[config.mk]
export PLATFORM = asap7
export DESIGN_NAME = bit_shifter
export DESIGN_NICKNAME = d
export VERILOG_FILES = /design/src/rtl/bit_shifter_pkg.sv /design/src/rtl/bit_shifter_debounce.sv /design/src/rtl/bit_shifter.sv
export SDC_FILE = /design/constraint.sdc
export NUM_CORES = 1
export LEC_CHECK = 0
export BUFFER_PORTS_ARGS = -buffer_cell BUFx3_ASAP7_75t_R
export CORE_MARGIN = 0.75
export CORE_UTILIZATION = 45
export CORNER = TC
export DETAILED_ROUTE_END_ITERATION = 10
export GPL_TIMING_DRIVEN = 0
export HOLD_SLACK_MARGIN = 5.0
export PLACE_DENSITY = 0.75
export RECOVER_POWER = 25
export SYNTH_ARGS = -nofsm -noshare
export SYNTH_HDL_FRONTEND = slang
export SYNTH_SLANG_ARGS = --single-unit
[constraint.sdc]
# times in ps, capacitances in fF
create_clock -name clk -period 680 [get_ports clk]
set_input_delay 0 -clock clk [delete_from_list [all_inputs] [get_ports clk]]
set_output_delay 0 -clock clk [all_outputs]
set_load 1 [all_outputs]
[src/rtl/bit_shifter_pkg.sv]
// Purpose: shared widths, types and helpers for the bit_shifter delay line.
// Latency: n/a (types and constants only).
// Backpressure: n/a.
package bit_shifter_pkg;

  // Delay setting width; the delay line is one tap short of 2^LEN_W because
  // setting 0 selects the undelayed input directly.
  localparam int LEN_W  = 4;
  localparam int HIST_D = (1 << LEN_W) - 1;

  typedef logic [LEN_W-1:0]  len_t;
  typedef logic [HIST_D-1:0] hist_t;

  // Advance the delay setting; wraps 15 -> 0 naturally through the width.
  function automatic len_t len_next(input len_t cur);
    return cur + len_t'(1);
  endfunction

endpackage

[src/rtl/bit_shifter_debounce.sv]
// Purpose: push-button conditioning: 2-flop sync, sample divider, N-sample filter.
// Latency: btn_stable settles 2 + up to (N+1)*DIV clocks after a clean level.
// Backpressure: none; free-running, no handshake.
//
// Ports:
//   clk        - system clock
//   rst        - synchronous active-high reset (already combined with POR)
//   btn_raw    - asynchronous bouncy button, active-high
//   btn_stable - filtered button level
//   o_clk      - heartbeat, toggles on every sample tick
module bit_shifter_debounce
  import bit_shifter_pkg::*;
#(
  parameter int DIV = 50_000,
  parameter int N   = 8
) (
  input  logic clk,
  input  logic rst,
  input  logic btn_raw,
  output logic btn_stable,
  output logic o_clk
);

  localparam int CW = (DIV > 1) ? $clog2(DIV) : 1;

  logic [1:0]    sync_q;
  logic [CW-1:0] div_cnt;
  logic          sample_en;
  logic [N-1:0]  smp_hist;

  assign sample_en = (div_cnt == CW'(DIV - 1));

  always_ff @(posedge clk) begin
    if (rst) begin
      sync_q   <= '0;
      div_cnt  <= '0;
      o_clk    <= 1'b0;
      smp_hist <= '0;
    end else begin
      sync_q <= {sync_q[0], btn_raw};
      if (sample_en) begin
        div_cnt  <= '0;
        o_clk    <= ~o_clk;
        smp_hist <= {smp_hist[N-2:0], sync_q[1]};
      end else begin
        div_cnt <= div_cnt + CW'(1);
      end
    end
  end

  // Level only moves on a unanimous history; mixed history holds the old level,
  // so any bounce or gap shorter than N samples is ignored.
  always_ff @(posedge clk) begin
    if (rst) begin
      btn_stable <= 1'b0;
    end else if (&smp_hist) begin
      btn_stable <= 1'b1;
    end else if (~|smp_hist) begin
      btn_stable <= 1'b0;
    end
  end

endmodule

[src/rtl/bit_shifter.sv]
// Purpose: programmable 0..15-cycle delay of cs/sdo, delay stepped by a debounced button.
// Latency: len cycles on o_cs/miso (len 0 is purely combinational).
// Backpressure: none; streams every clock, no handshake.
//
// Ports:
//   clk, rst      - system clock, synchronous active-high reset (ORed with POR)
//   cs, sdo       - upstream SPI chip select and serial data
//   btn_raw       - bouncy push-button, each press advances the delay by one
//   o_cs, miso    - delayed cs / sdo
//   o_clk         - debounce heartbeat
//   o_cs_en       - high whenever a non-zero delay is selected
module bit_shifter
  import bit_shifter_pkg::*;
#(
  parameter int DIV = 50_000,
  parameter int N   = 8
) (
  input  logic clk,
  input  logic rst,
  input  logic cs,
  input  logic sdo,
  input  logic btn_raw,
  output logic miso,
  output logic o_cs,
  output logic o_clk,
  output logic o_cs_en
);

  // Power-on reset: relies on the flops powering up at 0, which holds the
  // block in reset for the first two clocks until ones have shifted through.
  logic [1:0] por_sr;
  logic       rst_i;

  always_ff @(posedge clk) begin
    por_sr <= {por_sr[0], 1'b1};
  end

  assign rst_i = rst | ~por_sr[1];

  logic btn_stable;
  logic btn_stable_q;
  len_t len;
  hist_t cs_hist;
  hist_t sdo_hist;

  bit_shifter_debounce #(
    .DIV (DIV),
    .N   (N)
  ) u_debounce (
    .clk        (clk),
    .rst        (rst_i),
    .btn_raw    (btn_raw),
    .btn_stable (btn_stable),
    .o_clk      (o_clk)
  );

  // Only the rising edge of the filtered level counts, so a held button
  // produces exactly one step. The delay lines are never flushed when len
  // changes; the new tap takes effect on the following cycle.
  always_ff @(posedge clk) begin
    if (rst_i) begin
      btn_stable_q <= 1'b0;
      len          <= '0;
      cs_hist      <= '0;
      sdo_hist     <= '0;
    end else begin
      btn_stable_q <= btn_stable;
      if (btn_stable && !btn_stable_q) begin
        len <= len_next(len);
      end
      cs_hist  <= {cs_hist[HIST_D-2:0], cs};
      sdo_hist <= {sdo_hist[HIST_D-2:0], sdo};
    end
  end

  // Prepending the live input as tap 0 makes len==0 the combinational bypass
  // and len==k select hist[k-1] with a single index.
  logic [HIST_D:0] cs_tap;
  logic [HIST_D:0] sdo_tap;

  assign cs_tap  = {cs_hist, cs};
  assign sdo_tap = {sdo_hist, sdo};

  assign o_cs    = cs_tap[len];
  assign miso    = sdo_tap[len];
  assign o_cs_en = (len != '0);

endmodule

Word-level counts from Yosys, hierarchy flattened
Cells that the tools add are included.
Storage, ports and cells
  register bits: 63
  input bits: 5
  word-level logic and storage cells: 27
Cells by class
  add/sub/neg operators: 2
  $lt $le $gt $ge: 1
  equal/unequal tests: 2
  mux-type cells: 6
  bitwise gates (word level): 1
  reduce and logical (&&, ||, !) cells: 6
Operators by type and width (count)
  adder 16 x 1 -> 16 bit, second input constant: 1
  equality test 16 bit, second input constant: 1
  binary-select mux 1 bit (select 4 bit): 2
  AND reduction 8 bit: 1
  OR reduction 8 bit: 1
  less-than comparator 4 x 5 -> 1 bit, second input constant: 1
  adder 4 x 1 -> 4 bit, second input constant: 1
  two-way mux 1 bit: 4
  nonzero test 4 bit: 1
  inequality test 2 x 1 -> 1 bit, second input constant: 1
  OR reduction 2 bit: 1
  logical AND 1 bit: 1
  zero test 1 bit: 1
  inverter 1 bit: 1

Longest topological paths before layout
Gate-level depths: netlist of run 1.
  depth in word-level cells: 3
  gate-level depth with buffers: 5
  depth with buffers taken out: 4

Hierarchy
From an unflattened synthesis of run 1, not the netlist that was laid out.
Second synthesis, totals
  cells, all modules: 273
  area, all modules: 38.039 um2
By module, submodules not included
  bit_shifter: instances 1, cells an instance 154, area each 20.397 um2, seq. area each 10.206 um2
  bit_shifter_debounce: instances 1, cells an instance 119, area each 17.642 um2, seq. area each 8.165 um2

Worst setup path before layout of run 1
Ideal clock, no wire load.
  kind: reg-to-reg
  start point: reg u_debounce.div_cnt[3]
  end point: reg u_debounce.div_cnt[15]
  library setup time: 20.2 ps
  data arrival time: 243.3 ps
  required time: 659.8 ps
  slack: 416.6 ps
  stages on the path, launching flop included: 6
  clock period less this slack: 263.4 ps
  cells stage by stage: DFFHQNx1 -> OR5x1 -> OR4x1 -> BUFx6f -> OAI21x1 -> AND3x2
On the way
  word-level cells in the longest chain between the ends: 2
  elaborated cells between the ends (all ways): 3
Ends and longest elaborated chain
  start, declared: RTL line bit_shifter_debounce.sv:27  | logic [CW-1:0] div_cnt;
  start signal, assigned: RTL line bit_shifter_debounce.sv:46  | div_cnt <= div_cnt + CW'(1);
  branches (longest 2 deep; another with adder 16 x 1 -> 16 bit)
Several ways; the timed one is not identified.
A chain may end at the register's enable or synchronous reset.

Worst setup path after layout of run 1
  start point: reg len[0]
  end point: out miso
On the way
  word-level cells in the longest chain between the ends: 2
Ends and longest elaborated chain
  start, declared: RTL line bit_shifter.sv:42  | len_t len;
  start signal, assigned: RTL line bit_shifter.sv:69  | len <= len_next(len);
  binary-select mux 1 bit (select 4 bit): RTL line bit_shifter.sv:85  | assign miso = sdo_tap[len];
  two-way mux 1 bit (implied by the code): RTL line bit_shifter.sv:85
  end, declared: RTL line bit_shifter.sv:23  | output logic miso,
No other way between the ends. The select of a mux whose other input is x is not followed.

==> impl_metrics.ini, run 1 <==
[detailed_routing]
drc_errors = 0
ant_nets = 0
routedWlPerCell_um = 1.49
dr_wl_m3_um = 285
wl_m2_um = 242
via_count = 2337
routed_wl_um = 570
drt_pass1_iterations = 4
drt_iter0_drc = 46
vias_per_cell = 6.10
routed-wl-m4_um = 29

[finish]
drive_above_1_share = 0.298
area_delta_synth_final_pct = 14.9
diodes = 0
nNetsFinal = 315

[die]
fp.dieW_um = 10.7
start_util = 0.454
core_area_sq_um = 84.8
io_pins = 9
design.die.area_sq_um = 115
die_h_um = 10.7
placementRows = 34

[sta]
slew_headroom = 0.775
rsz0062_at_grt = no
finalWorstSetupSlack_ps = 359
finalSetupViolations = 0
tightest_slew_ps = 71.9
period_minus_slack_ps = 321
period_share = 0.473
maxSlewViolCount = 0
finalSetupTns_ps = 0
finalHoldViolations = 0
fin_worst_skew_ps = 7.64
max_freq_mhz = 3110

[global_routing]
grt_start_max_net_pins = 13
grt_pass1_vias = 2214
grt_pass1_wl_um = 956
grt_util_all_layers = 0.0666
grt_overflow = 0

[logic_synthesis]
syn_inst = 276
synth_fa_ha_area_frac = 0
synth-compound-area-share = 0.150
synth-xor-area-share = 0.0250
synth.net_count = 281
ys_ff_latch = 63
ys_seq_area_frac = 0.478
ys_warn_count = 1
synthSimpleGateAreaFrac = 0.285
async_reset_ff_frac = 0
synth.avg_cell_area_sq_um = 0.139
syn_area_sq_um = 38.4
synth_ff_type = DFFHQNx1
synth_comb_area_leader = simple AND/OR/NAND/NOR gates
netlist-cell-type-count = 28

[outcome]
run_status = completed

[clock_tree]
post_cts_resized = 0
cts_sinks = 63
cts_root_buf = BUFx2
ctsHtreeMaxLevel = 3
tritoncts = done
clk_latency_ps = 65
cts_buffers = 9
clk_pin_slew_ps = 38
clock_path_buffers = 2

[power_and_ir_drop]
p_per_area_nw_per_um2 = 4560
p_int_uw = 153
p_sw_frac = 0.242
clockPowerShare = 0.411
p_leak_uw = 0.0385
seq_power_share = 0.551
switching_power_uw = 48.7
combPwrFrac = 0.038
ir_worst_vdd_mv = 1.32

[setup_path]
reg2reg_from = u_debounce.div_cnt[3]
ff2ff_path_depth = 5
critical_path_class = flop to output port
cp.required_ps = 680
crit_path_max_fanout = 10
arrival_ps = 321
r2r-end = u_debounce.div_cnt[12]
endpoint_kind = output port
crit_path_start_kind = flop
regToRegSetupSlack_ps = 400

[place]
place_congestion = 0.553
hpwl_um = 382
post-place-ws_ps = 406
placement.io_buffers = 8

[job]
drv_cap = 0

[min_path]
hold_depth = 6
min_delay_worst_endpoint = u_debounce.sync_q[0]
hold_start = btn_raw
holdCritPathClass = primary input to flop
## flip-flops by register name, indices dropped and copies added (netlist names)
register               cells
sdo_hist                  15
u_debounce.div_cnt        16
u_debounce.o_clk           1
len                        4
u_debounce.sync_q          2
u_debounce.btn_stable      1
u_debounce.smp_hist        8
btn_stable_q               1
cs_hist                   15
## power by group through the flow
| stage | combinational (uW) | sequential [uW] | clock (uW) |
|---|---|---|---|
| after floorplan | 4.92 | 116 | 0 |
| after global placement | 6.36 | 116 | 0 |
| after detailed placement | 6.40 | 116 | 0 |
| after CTS | 7.75 | 111 | 83.4 |
| after global routing | 8.08 | 111 | 86.9 |
| final | 7.68 | 111 | 82.8 |
## critical path: stages (launching register included)
cell and delay, ps:
DFFHQNx1 59, BUFx2 38, BUFx2 39, OA211x2 38
OA33x2 36, AO22x1 28, BUFx3 19
## what timing repair did
| item | CTS | global route |
|---|---|---|
| setup buffers | 0 | 0 |
| hold buffers | 15 | 0 |
| endpoints found under the hold margin | 40 | 0 |
## layout make-up
cell class / instances / area [sq um]
Clock buffer: 12 / 1.37
Buffer: 12 / 0.948
Sequential cell: 63 / 18.4
Multi-Input combinational cell: 168 / 17.7
Inverter: 33 / 1.44
Fill cell: 428 / 40.6
Clock inverter: 4 / 0.598
Tap cell: 68 / 1.98
Timing Repair Buffer: 23 / 1.78
## cells in the mapped netlist, drive strengths merged, types with 5 or more instances
cell,number,share of area
AND4,11,0.029
AND3,21,0.048
NOR2,32,0.073
BUF,12,0.025
OR4,8,0.021
NAND2,17,0.039
AND2,13,0.030
AO21,5,0.011
OA211,14,0.042
OAI21,7,0.021
DFFHQN,63,0.48
AOI211,8,0.036
INV,33,0.038
OR3,10,0.023
## per-stage QoR
stage	instances	hold slack (ps)	power, uW	area (sq um)	utilization
floorplan	276	6.05	121	38.4	-
global placement	352	21.4	122	41.1	0.485
detailed placement	352	21.7	122	41.1	0.485
CTS	383	10.4	202	44.2	0.521
global route	383	7.46	206	44.2	0.521
finish	383	12.5	201	44.2	0.521
## cell families (layout without fill, tap and decap cells)
logic type,count (synthesis),in the layout
compound gates,42,42
flops,63,63
buf+inv,45,84
simple gates,120,120
xor+xnor,6,6
## layout by cell type (no fill, tap or decap), types with 10 or more instances in the layout
cell | netlist | final
NAND2x1 | 17 | 17
AND4x1 | 11 | 11
DFFHQNx1 | 63 | 63
AND3x1 | 20 | 20
AND2x2 | 13 | 13
BUFx2 | 11 | 37
OA211x2 | 14 | 14
INVx1 | 33 | 33
NOR2x1 | 32 | 32
OR3x1 | 10 | 10
## per-layer routing
layer  share of wire  global-route usage  up-vias
M3              0.50               0.134       68
M7                 0                   0        -
M2              0.42               0.142     1247
M5             0.023              0.0269        0
M6                 0                   0        0
M4             0.051              0.0223       13
M1                 -                   -     1009
## how the worst max path moves through the flow
stage	cells after the start	slack (ps)	start	endpoint
6_report	6	359	len[0]	miso
5_1_grt	6	345	len[0]	miso
4_1_cts	6	359	len[0]	miso
3_5_place_dp	5	406	u_debounce.div_cnt[3]	u_debounce.div_cnt[15]
3_3_place_gp	5	408	u_debounce.div_cnt[3]	u_debounce.div_cnt[15]
2_1_floorplan	5	417	u_debounce.div_cnt[3]	u_debounce.div_cnt[15]
(Power assumes the default switching activity.)
==> inputs of run 2 (changes only) <==
ABC_AREA = 1   (was not set)
PLACE_DENSITY = 0.77   (was 0.75)
clock period = 260 ps   (was 680 ps; I/O delays follow)
==> run 2 against run 1 <==
Compared with the run above: the run now ends with negative setup slack unresolved; first-iteration DRC count decreased by 33%; sequential power rose to 2.6 times the previous value; flip-flop and latch count stayed put; clock skew fell by 0.88 ps.
==> impl_metrics.ini, run 2 <==
[logic_synthesis]
synth.net_count = 344
synth_ff_type = DFFHQNx1
synth_comb_area_leader = simple AND/OR/NAND/NOR gates
ys_seq_area_frac = 0.407
synth-xor-area-share = 0.0284
synth_top_area_share = 0.407
async_reset_ff_frac = 0
synthTopCellsByArea = DFFHQNx1 (41%), NOR2x1 (21%), OAI21x1 (7.8%)
synth_commonest_cells = NOR2x1 (106), DFFHQNx1 (63), OAI21x1 (30)
syn_inst = 339
synth-compound-area-share = 0.142
synth_fa_ha_area_frac = 0
syn_area_sq_um = 45.1
ys_ff_latch = 63
synthSimpleGateAreaFrac = 0.364
netlist-cell-type-count = 24
yosysTopAreaCell = DFFHQNx1
synth.avg_cell_area_sq_um = 0.133
post-synth-top-count-cell = NOR2x1
ys_warn_count = 1

[setup_path]
cp.required_ps = 260
endpoint_kind = output port
critical_path_class = flop to output port
crit_path_max_fanout = 10
arrival_ps = 276
crit_path_start_kind = flop

[global_routing]
grt_pass1_wl_um = 1130
grt_pass1_vias = 2619
grt_util_all_layers = 0.0649
grt_overflow = 0
grt_start_max_net_pins = 13

[sta]
max_freq_mhz = 3620
slew_headroom = 0.723
period_minus_slack_ps = 276
finalWorstSetupSlack_ps = -16.3
finalSetupViolations = 2
rsz0062_at_grt = yes
maxSlewViolCount = 0
fin_worst_skew_ps = 6.76
period_share = 1.06
tightest_slew_ps = 88.6
finalHoldViolations = 0

[power_and_ir_drop]
p_int_uw = 390
combPwrFrac = 0.052
ir_worst_vdd_mv = 4.15
p_leak_uw = 0.0474
p_per_area_nw_per_um2 = 9950
switching_power_uw = 133
total_power_uw = 523
p_sw_frac = 0.254
seq_power_share = 0.555
clockPowerShare = 0.393

[detailed_routing]
vias_per_cell = 5.74
dr_wl_m3_um = 309
drt_iter0_drc = 31
top_layer = M5
routed-wl-m4_um = 32
routed_wl_um = 639
drt_pass1_iterations = 2
routedWlPerCell_um = 1.39
ant_nets = 0
drc_errors = 0
wl_m2_um = 285
via_count = 2639

[place]
post-place-ws_ps = -19.7
place_congestion = 0.519
hpwl_um = 444
place_area_sq_um = 47.9
placement.io_buffers = 7

[clock_tree]
clock_path_buffers = 2
clk_pin_slew_ps = 38
cts_buffers = 9
tritoncts = done
cts_root_buf = BUFx2
ctsHtreeMaxLevel = 3
clk_latency_ps = 66
cts_sinks = 63

[job]
drv_cap = 0

[die]
fp.dieW_um = 11.5
design.die.area_sq_um = 133
placementRows = 36
core_area_sq_um = 97.1
start_util = 0.465
die_h_um = 11.5
io_pins = 9

[finish]
area_delta_synth_final_pct = 16.3
final_area_sq_um = 52.5
utilization = 0.541
diodes = 0
final_cell_mix = NOR2x1 (104), DFFHQNx1 (61), BUFx2 (31), OAI21x1 (30), NAND2x1 (23)
top_regs = u_debounce.div_cnt: 16 flops, cs_hist: 15 flops, sdo_hist: 15 flops
fillers = 472
drive_above_1_share = 0.276
largest_reg_flops = 16
top_register = u_debounce.div_cnt
final_common_cell = NOR2x1
nNetsFinal = 388

[outcome]
run_status = finished, violations left
violations = negative setup slack

[min_path]
holdCritPathClass = primary input to flop
## run 2: changes by cell type in the layout (fill, tap and decap cells not counted), sizes merged, moves of 8 or more
cell and change:
OR3 -9, NAND2 +11, AOI211 -8, BUF +11
AOI21 +18, NOR2 +81, OAI21 +23, AND3 -16
OA211 -14, AND4 -11
## run 2: metal layers
layer | global-route usage | up-vias
M7 | 0 | -
M6 | 0 | 0
M5 | 0.0174 | 0
M4 | 0.0248 | 12
M3 | 0.122 | 68
M2 | 0.153 | 1410
M1 | - | 1149
## run 2: power by group through the flow
stage | sequential (uW) | clock (uW) | combinational (uW)
after global placement | 303 | 0 | 22.7
after global routing | 290 | 217 | 28.8
final | 290 | 205 | 27.3
after floorplan | 303 | 0 | 19.2
after CTS | 290 | 208 | 27.4
after detailed placement | 303 | 0 | 22.8
## run 2: cell type report
| type | instances | area (sq um) | area share |
|---|---|---|---|
| Clock inverter | 5 | 0.642 | 0.0122 |
| Tap cell | 72 | 2.10 | 0.0400 |
| Sequential cell | 63 | 18.4 | 0.350 |
| Clock buffer | 11 | 1.21 | 0.0230 |
| Multi-Input combinational cell | 237 | 24.3 | 0.463 |
| Timing Repair Buffer | 33 | 2.77 | 0.0527 |
| Buffer | 14 | 1.87 | 0.0355 |
| Inverter | 25 | 1.22 | 0.0233 |
## run 2: final timing paths
| path | slack, ps | from | end | depth (start not counted) |
|---|---|---|---|---|
| min reg2reg | 46 | u_debounce.sync_q[0] | u_debounce.sync_q[1] | 1 |
| min | 12 | rst | u_debounce.btn_stable | 6 |
| max | -16 | len[0] | miso | 8 |
| max reg2reg | 14 | u_debounce.div_cnt[3] | u_debounce.smp_hist[7] | 6 |
## run 2: timing repair
action                                  in CTS  in global routing
hold buffers                                16                  0
endpoints found under the setup margin      13                  3
setup buffers                               10                  0
gates cloned                                 0                  0
resized for setup                           19                  5
pin swaps                                   10                  1
endpoints found under the hold margin       47                  0
## run 2: logic make-up (layout without fill, tap and decap cells)
kind of cell,after synthesis,in the layout
AO/OA/AOI/OAI,57,57
XOR/XNOR,8,8
buffers and inverters,39,88
flip-flops,63,63
AND/OR/NAND/NOR,172,172
## run 2: worst max-delay path, stage by stage, from the launching register on
cell and delay, ps:
DFFHQNx1 70, BUFx6f 28, BUFx12f 22, NOR2x1 14, OAI21x1 12, AOI21x1 15, OAI21x1 12, NAND2x1 16
BUFx3 18
## run 2: stage by stage
step | hold WS [ps] | setup TNS, ps | cells
after global routing | 8.97 | -58.7 | 460
after detailed placement | 22.6 | -169 | 418
after CTS | 9.01 | -33.5 | 460
after global placement | 22.6 | -146 | 418
after floorplan | 7.06 | 0 | 339
final | 11.7 | -31.9 | 460
==> inputs of run 3 (changes only) <==
==> constraint.sdc (replaced) <==
# times in ps, capacitances in fF
create_clock -name clk -period 260 [get_ports clk]
set_input_delay 13 -clock clk [delete_from_list [all_inputs] [get_ports clk]]
set_output_delay 13 -clock clk [all_outputs]
set_load 1 [all_outputs]
==> run 3 against run 2 <==
Compared with the run above: the run still ends with negative setup slack unresolved; worst setup slack lost 15 ps; via count about the same; combinational power down 3%; flip-flop and latch count stayed put; wire length grew 2.2%; die area unchanged; non-clock buffer count rose by 1; count of clock-buffer cells in the layout did not move; cell area grew 0.56%; final cell count grew 0.22%.
==> impl_metrics.ini, run 3 (synthesis gave the netlist of run 2 again) <==
[outcome]
run_status = finished, violations left
violations = negative setup slack

[power_and_ir_drop]
p_leak_uw = 0.0485
ir_worst_vdd_mv = 4.11
p_per_area_nw_per_um2 = 9890
total_power_uw = 522

[finish]
diodes = 0
nNetsFinal = 389
top_regs = u_debounce.div_cnt: 16 flops, cs_hist: 15 flops, sdo_hist: 15 flops
top_register = u_debounce.div_cnt
drive_above_1_share = 0.283
final_cell_mix = NOR2x1 (103), DFFHQNx1 (60), OAI21x1 (30), BUFx2 (27), NAND2x1 (23)
utilization = 0.544
largest_reg_flops = 16
stdcell_count = 461
area_delta_synth_final_pct = 17.0
final_area_sq_um = 52.8
final_common_cell = NOR2x1

[place]
hpwl_um = 444
placement.io_buffers = 7
dp.cells = 418
place_area_sq_um = 47.9
place_congestion = 0.519

[detailed_routing]
routed-wl-m4_um = 31
drc_errors = 0
dr_wl_m3_um = 321
drt_iter0_drc = 20
routedWlPerCell_um = 1.42
ant_nets = 0
via_count = 2640
wl_m2_um = 289
routed_wl_um = 653
vias_per_cell = 5.73
drt_pass1_iterations = 2

[clock_tree]
clk_latency_ps = 67
tritoncts = done
clk_pin_slew_ps = 38
clock_path_buffers = 2
cts_root_buf = BUFx2
cts_sinks = 63
ctsHtreeMaxLevel = 3
cts_buffers = 9

[sta]
maxSlewViolCount = 0
finalWorstSetupSlack_ps = -31.0
rsz0062_at_grt = yes
slew_headroom = 0.723
finalSetupViolations = 2
hold_slack_ps = 10.5
max_freq_mhz = 3440
fin_worst_skew_ps = 7.60
tightest_slew_ps = 88.6
period_share = 1.12
period_minus_slack_ps = 291
finalHoldViolations = 0

[global_routing]
grt_overflow = 0
grt_pass1_vias = 2590
grt_start_max_net_pins = 13
grt_util_all_layers = 0.0644
grt_pass1_wl_um = 1120

[setup_path]
endpoint_kind = output port
cp-startpoint = len[0]
arrival_ps = 278
reg2reg_from = u_debounce.div_cnt[9]
r2r-end = u_debounce.div_cnt[13]
cp.required_ps = 247
regToRegSetupSlack_ps = 11
crit_path_max_fanout = 5
ff2ff_path_depth = 7
crit_path_start_kind = flop
endpoint = o_cs
critical_path_class = flop to output port

[die]
start_util = 0.465
io_pins = 9
fp.dieW_um = 11.5
die_h_um = 11.5
placementRows = 36
design.die.area_sq_um = 133
core_area_sq_um = 97.1

[min_path]
holdCritPathClass = primary input to flop

[job]
drv_cap = 0
run 3: through the flow:
step	TNS, ps	setup WS [ps]
floorplan	0	0.813
CTS	-57.4	-28.9
global placement	-153	-16.7
finish	-60.1	-31.0
detailed placement	-181	-19.7
global route	-84.6	-42.7
run 3: critical path: stages (launching register included):
cell      delay (ps)
DFFHQNx1          71
BUFx6f            30
BUFx6f            21
AND2x4            20
OAI21x1           13
AOI21x1           12
OAI21x1           15
NAND2x1           11
BUFx3             19
run 3: how the worst min path moves through the flow:
stage / startpoint / endpoint / depth (start not counted)
floorplan: cs / cs_hist[0] / 1
global placement: btn_raw / u_debounce.sync_q[0] / 2
detailed placement: btn_raw / u_debounce.sync_q[0] / 2
CTS: btn_raw / u_debounce.sync_q[0] / 5
global route: btn_raw / u_debounce.sync_q[0] / 5
finish: btn_raw / u_debounce.sync_q[0] / 5
run 3: final cells by class:
| cell class | instances | area (sq um) |
|---|---|---|
| sequential | 63 | 18.4 |
| clock buffer | 11 | 1.21 |
| inverter | 25 | 1.24 |
| clock inverter | 5 | 0.642 |
| tap | 72 | 2.10 |
| fill | 472 | 44.3 |
| multi-input combinational | 237 | 24.4 |
| buffer | 14 | 1.88 |
| timing repair buffer | 34 | 2.96 |
run 3: report_power, final:
part	leakage [uW]	internal (uW)	switching [uW]
Combinational	0.0325	12.6	13.9
Clock	0.00197	89.5	116
Sequential	0.0140	287	2.88
run 3: layer usage:
metal	vias to the layer above	GRT usage	part of all wire
M1	1151	-	-
M2	1420	0.151	0.44
M3	57	0.121	0.49
M4	12	0.0251	0.047
M5	0	0.0174	0.017
M6	0	0	0
M7	-	0	0
run 3: repair_timing:
item | 4_1_cts | 5_1_grt
gates resized for setup | 22 | 8
endpoints found under the hold margin | 39 | 0
hold buffers | 13 | 0
endpoints found under the setup margin | 13 | 3
setup buffers | 8 | 5
gates cloned | 0 | 1
pin swaps | 10 | 3
